**src/rtl/viterbi_pkg.sv**
```systemverilog
// rtl/viterbi_pkg.sv - shared constants and code-symbol function for the K=3 rate-1/2 link
package viterbi_pkg;

  localparam int         K       = 3;
  localparam int         NSTATES = 2 ** (K - 1);
  localparam logic [2:0] G0      = 3'b111;
  localparam logic [2:0] G1      = 3'b101;
  localparam int         L       = 16;
  localparam int         PMW     = 7;

  // Code symbol {c1,c0} produced from state {s1,s0} when input bit u is shifted in.
  // The tap vector is {u,s1,s0}; c1 uses G0 and c0 uses G1.
  function automatic logic [1:0] exp_sym(input logic [1:0] state, input logic u);
    logic [2:0] taps;
    taps = {u, state};
    return {^(taps & G0), ^(taps & G1)};
  endfunction

endpackage

```
**src/rtl/viterbi_decoder.sv**
```systemverilog
// rtl/viterbi_decoder.sv - hard-decision K=3 Viterbi decoder with register-exchange survivors
module viterbi_decoder #(
  parameter int L   = viterbi_pkg::L,
  parameter int PMW = viterbi_pkg::PMW
) (
  input  logic       clk,
  input  logic       rst,
  input  logic       enable,
  input  logic [1:0] d_in,
  output logic       d_out
);
  import viterbi_pkg::*;

  localparam int             NS       = NSTATES;
  localparam logic [PMW-1:0] PM_START = PMW'(16);
  localparam logic [PMW-1:0] PM_SAT   = '1;

  // The oldest survivor bit is consumed as d_out in the same cycle it would be
  // written, so only L-1 bits per state are actually held in flops.
  logic [PMW-1:0] pm_q   [NS];
  logic [PMW-1:0] pm_d   [NS];
  logic [PMW-1:0] acs_pm [NS];
  logic [L-2:0]   surv_q [NS];
  logic [L-1:0]   surv_d [NS];
  logic [PMW-1:0] min_pm;
  logic [1:0]     best;
  logic           d_out_q;
  logic           d_out_d;

  // One add-compare-select per next state ns = {u,a}; predecessors are {a,0} and {a,1}.
  for (genvar g = 0; g < NS; g++) begin : g_acs
    localparam logic       U  = 1'((g >> 1) & 1);
    localparam logic       A  = 1'(g & 1);
    localparam logic [1:0] P0 = {A, 1'b0};
    localparam logic [1:0] P1 = {A, 1'b1};

    logic [1:0]   x0;
    logic [1:0]   x1;
    logic [1:0]   bm0;
    logic [1:0]   bm1;
    logic [PMW:0] cand0;
    logic [PMW:0] cand1;
    logic [PMW:0] win;
    logic         take1;

    assign x0    = d_in ^ exp_sym(P0, U);
    assign x1    = d_in ^ exp_sym(P1, U);
    assign bm0   = {1'b0, x0[1]} + {1'b0, x0[0]};
    assign bm1   = {1'b0, x1[1]} + {1'b0, x1[0]};
    assign cand0 = {1'b0, pm_q[P0]} + {{(PMW - 1){1'b0}}, bm0};
    assign cand1 = {1'b0, pm_q[P1]} + {{(PMW - 1){1'b0}}, bm1};
    // Ties go to the predecessor with s0 = 0.
    assign take1 = cand1 < cand0;
    assign win   = take1 ? cand1 : cand0;
    // Normalization keeps metrics small; clamp only as a guard against overflow.
    assign acs_pm[g] = win[PMW] ? PM_SAT : win[PMW-1:0];
    assign surv_d[g] = {take1 ? surv_q[P1] : surv_q[P0], U};
  end

  // Find the best state; strict compare keeps the lowest index on ties.
  always_comb begin
    min_pm = acs_pm[0];
    best   = 2'd0;
    for (int i = 1; i < NS; i++) begin
      if (acs_pm[i] < min_pm) begin
        min_pm = acs_pm[i];
        best   = 2'(i);
      end
    end
  end

  // Rebase all metrics on the minimum and pick the oldest bit of the best survivor.
  always_comb begin
    for (int i = 0; i < NS; i++) begin
      pm_d[i] = acs_pm[i] - min_pm;
    end
    d_out_d = surv_d[best][L-1];
  end

  // Metrics, survivors and output advance only on enabled cycles.
  always_ff @(posedge clk or negedge rst) begin
    if (!rst) begin
      for (int i = 0; i < NS; i++) begin
        pm_q[i]   <= (i == 0) ? '0 : PM_START;
        surv_q[i] <= '0;
      end
      d_out_q <= 1'b0;
    end else if (enable) begin
      for (int i = 0; i < NS; i++) begin
        pm_q[i]   <= pm_d[i];
        surv_q[i] <= surv_d[i][L-2:0];
      end
      d_out_q <= d_out_d;
    end
  end

  assign d_out = d_out_q;

endmodule

```
**config.mk**
```make
export PLATFORM = ihp-sg13g2
export DESIGN_NAME = viterbi_decoder
export DESIGN_NICKNAME = d
export VERILOG_FILES = /design/src/rtl/viterbi_pkg.sv /design/src/rtl/viterbi_decoder.sv
export SDC_FILE = /design/constraint.sdc
export NUM_CORES = 1
export LEC_CHECK = 0
export BUFFER_PORTS_ARGS = -buffer_cell sg13g2_buf_2
export CAP_MARGIN = 20
export CORE_MARGIN = 22
export CORE_UTILIZATION = 45
export CTS_CLUSTER_DIAMETER = 40
export DETAILED_ROUTE_END_ITERATION = 8
export MAX_ROUTING_LAYER = Metal4
export PLACE_DENSITY = 0.56
export SKIP_CTS_REPAIR_TIMING = 1
export SYNTH_ARGS = -nofsm -noshare
export SYNTH_HDL_FRONTEND = slang
export SYNTH_SLANG_ARGS = --single-unit
```
**constraint.sdc**
```tcl
create_clock -name clk -period 5.66 [get_ports clk]
set_input_delay 0.283 -clock clk [delete_from_list [all_inputs] [get_ports clk]]
set_output_delay 0.283 -clock clk [all_outputs]
set_load 0.01 [all_outputs]
```
==> results of run 1 <==
worst max path at each step:
stage / start / to / slack, ps / depth (start not counted)
5_1_grt: pm_q[14] / pm_q[26] / 6 / 33
3_5_place_dp: d_in[1] / pm_q[26] / 220 / 30
2_1_floorplan: d_in[0] / pm_q[20] / 1170 / 34
6_report: pm_q[14] / pm_q[26] / 390 / 34
4_1_cts: pm_q[14] / pm_q[26] / 350 / 31
3_3_place_gp: d_in[1] / pm_q[26] / 360 / 31
flip-flops by register name (all words and copies together) (netlist names):
name / cells
pm_q: 28
surv_q: 54
d_out: 1
worst register-to-register path, delay by kind of cell, from the launching register on:
kind	cells	stage delay (ps)
AO/OA/AOI/OAI	12	1810
AND/OR/NAND/NOR	12	1730
buffers and inverters	8	1170
flip-flops	1	220
multiplexers	1	110
XOR/XNOR	1	120
routing by layer:
metal   global-route usage, %  vias to the layer above
Metal1                      -                     4168
Metal4                  0.178                        0
Metal3                   14.8                      195
Metal5                      -                        -
Metal2                   21.1                     3861
logic make-up (layout without fill, tap and decap cells):
family	count (synthesis)	count (layout)	synth area share, %
flops	83	83	26.3
simple gates	433	433	24.9
xor+xnor	73	73	6.85
buf+inv	151	172	8.03
compound gates	315	315	21.0
mux	110	110	12.9
stage by stage:
stage	hold WS, ps	std cells	instance area, um^2
2_1_floorplan	272	1165	15500
3_3_place_gp	292	1152	15200
3_5_place_dp	294	1152	15200
4_1_cts	195	1182	16000
5_1_grt	153	1186	16100
6_report	213	1186	16100
cell usage in the layout (no fill, tap or decap), types with 3 or more instances in the layout:
cell type	instances
a21o_1	37
a21oi_1	114
a21oi_2	7
a221oi_1	34
a22oi_1	23
and2_1	57
and3_1	14
and4_1	9
buf_1	90
buf_16	16
buf_2	14
dfrbpq_1	83
inv_1	50
mux2_1	108
nand2_1	81
nand2_2	3
nand2b_1	27
nand3_1	28
nand3b_1	3
nand4_1	11
nor2_1	92
nor2_2	3
nor2b_1	29
nor3_1	27
nor4_1	16
o21ai_1	100
or2_1	18
or3_1	5
or4_1	5
xnor2_1	61
xor2_1	12
final cells by class:
cell class / instances / share of cell area, %
clock inverter: 13 / 0.440
inverter: 37 / 1.25
multi-input combinational: 931 / 63.4
sequential: 83 / 25.3
clock buffer: 17 / 4.66
timing repair buffer: 105 / 5.00
==> metrics.md, run 1 <==
| Metric | Value |
|---|---|
| Via density per instance | 6.93 |
| Final worst slack | 394 ps |
| Initial antenna violation count | 0 |
| Routed len/inst | 28.8 um |
| Kind of critical path | reg2reg |
| Class of the worst hold path | in2async |
| Ratio of cells with drive above 1 in the final layout | 4.38% |
| DR WL Metal3 | 16,000 um |
| Register area share after synthesis | 26.3% |
| Area occupied by multi-input gates | 10,200 um^2 |
| Max Slew Vio Count | 0 |
| Diode count | 0 |
| RSZ-0062 raised after global routing | no |
| Top sig layer | Metal4 |
| Clk slew on worst S/H paths | 30 ps |
| Yosys warns | 1 |
| Gate Count Post-Synth | 1,165 |
| Top cells by area, synth | dfrbpq_1, mux2_1, a21oi_1 |
| Max-fanout violation count | 1 |
| Clock Skew | 24.8 ps |
| Setup TNS | 0 ps |
| Rows | 48 |
| #FFs+latches synth | 83 |
| Hpwl dp | 27,400 um |
| Slew @ Worst Pin | 498 ps |
| CP bufs+invs | 8 |
| Synth top area share | 26.3% |
| Antenna Violating Nets Remaining | 0 |
| Most frequent cell after synthesis | a21oi_1 |
| # setup viols final | 0 |
| Core area | 33,600 um^2 |
| N_taps | 0 |
| R2r endpoint | pm_q[26] |
| R2R cell count | 34 |
| Ys flop type | dfrbpq_1 |
| Vias | 8,224 |
| Util after Layout | 47.8% |
| Post-Place Setup Slack | 220 ps |
| CTS buffer count | 17 |
| Critical path's slowest cell | or4_1 |
| Max Fclk | 190 MHz |
| Gr usage total | 12.3% |
| Crit end category | register |
| Final net count | 1,180 |
| # DRC | 0 |
| Post-Syn Area | 15,500 um^2 |
| Commonest cells in the synthesized netlist | a21oi_1, mux2_1, o21ai_1, nor2_1, dfrbpq_1 |
| DR WL Metal4 | 1210 um |
| Fin crit share | 93.0% |
| Area leader, netlist | dfrbpq_1 |
| Syn_nets | 1,170 |
| Largest delay share family, worst path | compound AO/OA/AOI/OAI gates |
| Die area | 52,700 um^2 |
| Global-route wire length before repair | 53,800 um |
| Fill cells | 2,077 |
| Chip Height | 229 um |
| Critical path startpoint category | register |
| Placer congestion estimate | 0.628 |
| CP max stage delay | 270 ps |
| DR iter-0 viols | 458 |
| Failing checks | fanout limit |
| Worst slew margin | 80.1% |
| Vias in the first global route | 8,357 |
| Worst-Skew Late Latency | 320 ps |
| Sum of routed wire segments on Metal2 | 17,000 um |
| CP Max Fanout | 8 |
| I/O pins | 6 |
| Min cycle time layout | 5270 ps |
| Synthesis-to-layout area growth | 3.84% |
| Largest net degree at the start of global routing | 17 |
| Grt total ovfl | 0 |
| Die X | 229 um |
| Worst path arrival time | 5450 ps |
| Worst EP required | 5840 ps |
| Max-Cap Viols | 0 |
| Hold Vio Cnt, Final | 0 |
| Status | complete, but fails checks |
| CTS Sinks | 83 |
| Crit Reg-Reg Startpoint | pm_q[14] |
| Max Root-Sink Buffers | 2 |
| R2r setup slk | 390 ps |
| Mapped Avg Cell Area | 13.3 um^2 |
| Buffers on Ports | 5 |
| Netlist cell types | 36 |
| CTS tree | done |
| CTS Root Cell | buf_8 |
| # H-tree levels | 4 |
| Final WL | 34,200 um |
| Initial core utilization | 46.0% |
| TritonRoute pass-1 iters | 5 |
| FF/Latch Area | 4070 um^2 |
Power of run 1 is left out: the tool's default activity adds up to more than one toggle a clock period on the data nets, which glitch-free logic cannot reach.
==> inputs of run 2 (changes only) <==
BUFFER_PORTS_ARGS = -buffer_cell sg13g2_buf_4   (was -buffer_cell sg13g2_buf_2)
==> run 2 against run 1 <==
Critical endpoint is now pm_q[12]. Sequential share of layout area decreased by 0.23 points. The flow still finishes with violations (fanout limit). Routed wire length grew 0.71%. Die area unchanged. Via count fell by 0.33%. First-iteration DRC count decreased by 16%. Final area increased by 0.91%. Clock skew decreased by 9.7 ps. Cell count is 1.7% higher. Maximum frequency up 2.4%. Flip-flop and latch count did not move. Utilization is 0.44 points higher. Largest cell class unchanged. Register-to-register slack better by 120 ps.
==> metrics.md, run 2 (synthesized netlist as in run 1, its figures left out) <==
| Metric | Value |
|---|---|
| Critical path startpoint category | register |
| RSZ-0062 raised after global routing | no |
| DR iter-0 viols | 383 (-16%) |
| CP bufs+invs | 6 (-2) |
| Initial core utilization | 46.0% (unchanged) |
| Clock Skew | 15.2 ps (-9.66 ps) |
| Max-fanout violation count | 1 (unchanged) |
| CTS buffer count | 17 (unchanged) |
| Max-Cap Viols | 0 (unchanged) |
| Grt total ovfl | 0 (unchanged) |
| Min cycle time layout | 5140 ps (-124 ps) |
| CP Max Fanout | 8 (unchanged) |
| DR WL Metal4 | 1240 um (+2.7%) |
| # H-tree levels | 4 (unchanged) |
| N_taps | 0 (unchanged) |
| Worst Hold Launch | enable |
| Worst path arrival time | 5340 ps (-110 ps) |
| Chip Height | 229 um (unchanged) |
| # setup viols final | 0 (unchanged) |
| Status | complete, but fails checks |
| CTS tree | done |
| Max Slew Vio Count | 0 (unchanged) |
| Crit Reg-Reg Startpoint | pm_q[21] |
| Worst-Skew Late Latency | 310 ps (about the same) |
| Gr usage total | 12.4% (+0.17 points) |
| Buffers on Ports | 5 (unchanged) |
| Diode count | 0 (unchanged) |
| Antenna Violating Nets Remaining | 0 (unchanged) |
| CTS Sinks | 83 (unchanged) |
| Die X | 229 um (unchanged) |
| TritonRoute pass-1 iters | 5 (unchanged) |
| Fill cells | 2,064 (-0.63%) |
| Failing checks | fanout limit |
| Largest delay share family, worst path | compound AO/OA/AOI/OAI gates |
| Final net count | 1,200 (+1.7%) |
| Slew @ Worst Pin | 488 ps (-9.90 ps) |
| CP dominant cell by count | buf_1 |
| Rows | 48 (unchanged) |
| Final WL | 34,400 um (+0.71%) |
| CP max stage delay | 220 ps (-50 ps) |
| Sum of routed wire segments on Metal2 | 17,100 um (+0.66%) |
| Vias in the first global route | 8,484 (+1.5%) |
| Worst slew margin | 80.5% (+0.40 points) |
| Critical path's slowest cell | nor3_1 |
| Worst setup path startpoint | pm_q[21] |
| Biggest register | surv_q |
| CTS Root Cell | buf_8 |
| Die area | 52,700 um^2 (unchanged) |
| Class of the worst hold path | in2reg |
| Highest-count cells in the layout ignoring fill and taps | buf_1, a21oi_1, mux2_1 |
| # DRC | 0 (unchanged) |
| Routed len/inst | 28.5 um (-0.96%) |
| Core area | 33,600 um^2 (unchanged) |
| Leading cell type in the layout, fill and taps excluded | buf_1 |
| Worst EP required | 5860 ps (+20 ps) |
| Via density per instance | 6.80 (-2.0%) |
| Setup TNS | 0 ps (unchanged) |
| Hold Vio Cnt, Final | 0 (unchanged) |
| Max Root-Sink Buffers | 2 (unchanged) |
| Ratio of cells with drive above 1 in the final layout | 3.57% (-0.82 points) |
| Fin crit share | 90.8% (-2.2 points) |
| Top sig layer | Metal4 |
| Initial antenna violation count | 0 (unchanged) |
| Max Fclk | 194 MHz (+2.4%) |
| Largest net degree at the start of global routing | 17 (unchanged) |
| Hpwl dp | 27,700 um (+1.2%) |
| Clk slew on worst S/H paths | 30 ps (about the same) |
| Synthesis-to-layout area growth | 4.79% |
| Vias | 8,197 (-0.33%) |
| I/O pins | 6 (unchanged) |
| DR WL Metal3 | 16,100 um (+0.60%) |
| Placer congestion estimate | 0.589 (-6.3%) |
| Max reg flops | 54 (unchanged) |
| Crit end category | register |
| Global-route wire length before repair | 54,400 um (+1.1%) |
| Kind of critical path | reg2reg |
-- run 2: changes by cell type in the layout (fill, tap and decap cells not counted) --
cell | before | now
nor3_1 | 27 | 28
buf_4 | 0 | 5
buf_1 | 90 | 117
a21oi_1 | 114 | 115
a21oi_2 | 7 | 6
buf_2 | 14 | 2
nor3_2 | 2 | 1
-- run 2: worst paths after layout --
path	endpoint	slack [ps]	cells after the start
max	pm_q[12]	520	32
max reg2reg	pm_q[12]	520	32
min in group asynchronous	surv_q[52]	190	1
max in group asynchronous	pm_q[15]	4360	6
min reg2reg	surv_q[47]	300	2
min	surv_q[0]	180	2
-- run 2: area by class of cell --
class                      count  area [um^2]  area share (%)
multi-input combinational    931        10200            62.7
timing repair buffer         125          963            5.94
clock buffer                  17          749            4.62
sequential                    83         4070            25.1
inverter                      37          201            1.24
clock inverter                13         70.8           0.436
-- run 2: per-stage QoR --
| stage | util (%) | cells | instance area, um^2 | hold WS (ps) | worst slack [ps] |
|---|---|---|---|---|---|
| final | 48.3 | 1206 | 16200 | 183 | 518 |
| after global routing | 48.3 | 1206 | 16200 | 128 | 113 |
| after CTS | 48.3 | 1206 | 16200 | 160 | 583 |
| after detailed placement | 45.8 | 1176 | 15400 | 295 | 388 |
| after global placement | 45.8 | 1176 | 15400 | 290 | 383 |
| after floorplan | - | 1165 | 15500 | 272 | 1170 |
-- run 2: metal layers --
layer / vias up / global-route usage (%)
Metal2: 3826 / 21.2
Metal4: 0 / 0.483
Metal3: 166 / 14.9
Metal5: - / -
Metal1: 4205 / -
Power of run 2 is left out for the same reason.
==> inputs of run 3 (changes only) <==
CAP_MARGIN = 30   (was 20)
CELL_PAD_IN_SITES_DETAIL_PLACEMENT = 1   (was default)
CELL_PAD_IN_SITES_GLOBAL_PLACEMENT = 1   (was default)
PLACE_DENSITY = 0.7   (was 0.56)
==> run 3 against run 2 <==
The run still ends with fanout limit unresolved. Sequential share of layout area grew 0.062 points. Flip-flop and latch count is the same. First-iteration DRC count grew 12%. Die area is the same. Cell count shrank 0.83%.
==> metrics.md, run 3 (synthesized netlist as in run 1, its figures left out) <==
| Metric | Value |
|---|---|
| # H-tree levels | 4 (unchanged) |
| Die X | 229 um (unchanged) |
| Largest net degree at the start of global routing | 17 (unchanged) |
| Metal3 Use GR | 15.3% (+0.35 points) |
| Status | complete, but fails checks |
| CP max stage delay | 260 ps (+40 ps) |
| CTS buffer count | 17 (unchanged) |
| Critical path's slowest cell | dfrbpq_1 |
| Fill cells | 2,438 (+18%) |
| Max-Cap Viols | 0 (unchanged) |
| Crit end category | register |
| Biggest register | surv_q |
| Metal2 Track Usage GR | 24.0% (+2.8 points) |
| Rows | 48 (unchanged) |
| Min cycle time layout | 5220 ps (+78.4 ps) |
| Failing checks | fanout limit |
| CP Max Fanout | 8 (unchanged) |
| Initial core utilization | 46.0% (unchanged) |
| Post-placement cell count | 1,160 (-1.4%) |
| Fin cells | 1,196 (-0.83%) |
| Max reg flops | 54 (unchanged) |
| Worst EP required | 5840 ps (-20 ps) |
| Highest-count cells in the layout ignoring fill and taps | a21oi_1, mux2_1, buf_1 |
| Ratio of cells with drive above 1 in the final layout | 4.26% (+0.70 points) |
| Final WL | 37,100 um (+7.7%) |
| N_taps | 0 (unchanged) |
| # setup viols final | 0 (unchanged) |
| Final net count | 1,190 (-0.83%) |
| FF/Latch Area | 4070 um^2 (unchanged) |
| Max Slew Vio Count | 0 (unchanged) |
| Worst path arrival time | 5400 ps (+60 ps) |
| Class of the worst hold path | in2async |
| Max-fanout violation count | 1 (unchanged) |
| Global route hottest layer | Metal2 |
| Via density per instance | 7.00 (+3.0%) |
| # DRC | 0 (unchanged) |
| Antenna Violating Nets Remaining | 0 (unchanged) |
| Kind of critical path | reg2reg |
| Global-route wire length before repair | 58,400 um (+7.5%) |
| I/O pins | 6 (unchanged) |
| Chip Height | 229 um (unchanged) |
| Buffers on Ports | 5 (unchanged) |
| DR iter-0 viols | 429 (+12%) |
| Max Fclk | 192 MHz (-1.5%) |
| Gr usage total | 13.3% (+0.87 points) |
| CTS Root Cell | buf_8 |
| Die area | 52,700 um^2 (unchanged) |
| Critical path startpoint category | register |
| Vias in the first global route | 8,658 (+2.1%) |
| Fin crit share | 92.2% (+1.4 points) |
| Hold Vio Cnt, Final | 0 (unchanged) |
| Worst-Skew Late Latency | 300 ps (about the same) |
| Leading cell type in the layout, fill and taps excluded | a21oi_1 |
| Routed len/inst | 31.0 um (+8.6%) |
| Vias | 8,374 (+2.2%) |
| Synthesis-to-layout area growth | 4.54% |
| Core area | 33,600 um^2 (unchanged) |
| Metal4 Use GR | 0.0508% (-0.43 points) |
| TritonRoute pass-1 iters | 6 (+1) |
| Grt total ovfl | 0 (unchanged) |
| CTS tree | done |
| Clock Skew | 9.54 ps (-5.64 ps) |
| Slew @ Worst Pin | 453 ps (-35.1 ps) |
| Worst slew margin | 81.9% (+1.4 points) |
| Clk slew on worst S/H paths | 30 ps (about the same) |
| Hpwl dp | 29,800 um (+7.7%) |
| CP dominant cell by count | a221oi_1 |
| Diode count | 0 (unchanged) |
| CTS Sinks | 83 (unchanged) |
| Area occupied by multi-input gates | 10,200 um^2 (+0.25%) |
| Initial antenna violation count | 0 (unchanged) |
| Max Root-Sink Buffers | 2 (unchanged) |
| Placer congestion estimate | 0.576 (-2.2%) |
[run 3: cell types whose count changed in the layout (fill, tap and decap cells not counted), sizes merged]
cell / change
buf: -10
[run 3: final timing paths]
check                           from    endpoint  slack, ps  cells past startpoint
setup / recovery            pm_q[14]    pm_q[12]        440                     30
hold / removal                   rst   surv_q[7]        200                      1
setup reg to reg            pm_q[14]    pm_q[12]        440                     30
hold reg to reg            surv_q[0]   surv_q[0]        300                      1
max in group asynchronous        rst  surv_q[44]       4700                      4
min in group clk              enable   surv_q[0]        210                      2
[run 3: routing by layer]
layer,up-vias,wire [um]
Metal1,4193,-
Metal2,3955,18900
Metal3,226,16800
Metal4,0,1390
Metal5,-,0
[run 3: area by class of cell]
cell class                 instances  share of cell area (%)
multi-input combinational        931                    63.0
inverter                          37                    1.24
sequential                        83                    25.1
clock inverter                    13                   0.437
clock buffer                      17                    4.63
timing repair buffer             115                    5.55
[run 3: per-stage QoR]
step,util [%],hold WS [ps],worst slack (ps),cell area [um^2],TNS [ps]
4_1_cts,47.9,174,360,16100,0
5_1_grt,48.1,170,-45.8,16200,-45.8
2_1_floorplan,-,272,1170,15500,0
6_report,48.1,198,440,16200,0
3_3_place_gp,45.4,291,436,15300,0
3_5_place_dp,45.4,294,264,15300,0
[run 3: worst max-delay path, delay by kind of cell, from the launching register on]
| family | cells | cell delay [ps] |
|---|---|---|
| DFF | 1 | 260 |
| AOI/OAI and AO/OA | 16 | 2680 |
| xor gates and xnor gates | 1 | 130 |
| muxes | 1 | 120 |
| and+or+nand+nor | 8 | 1330 |
| buffers and inverters | 4 | 590 |
Power of run 3 is left out for the same reason.
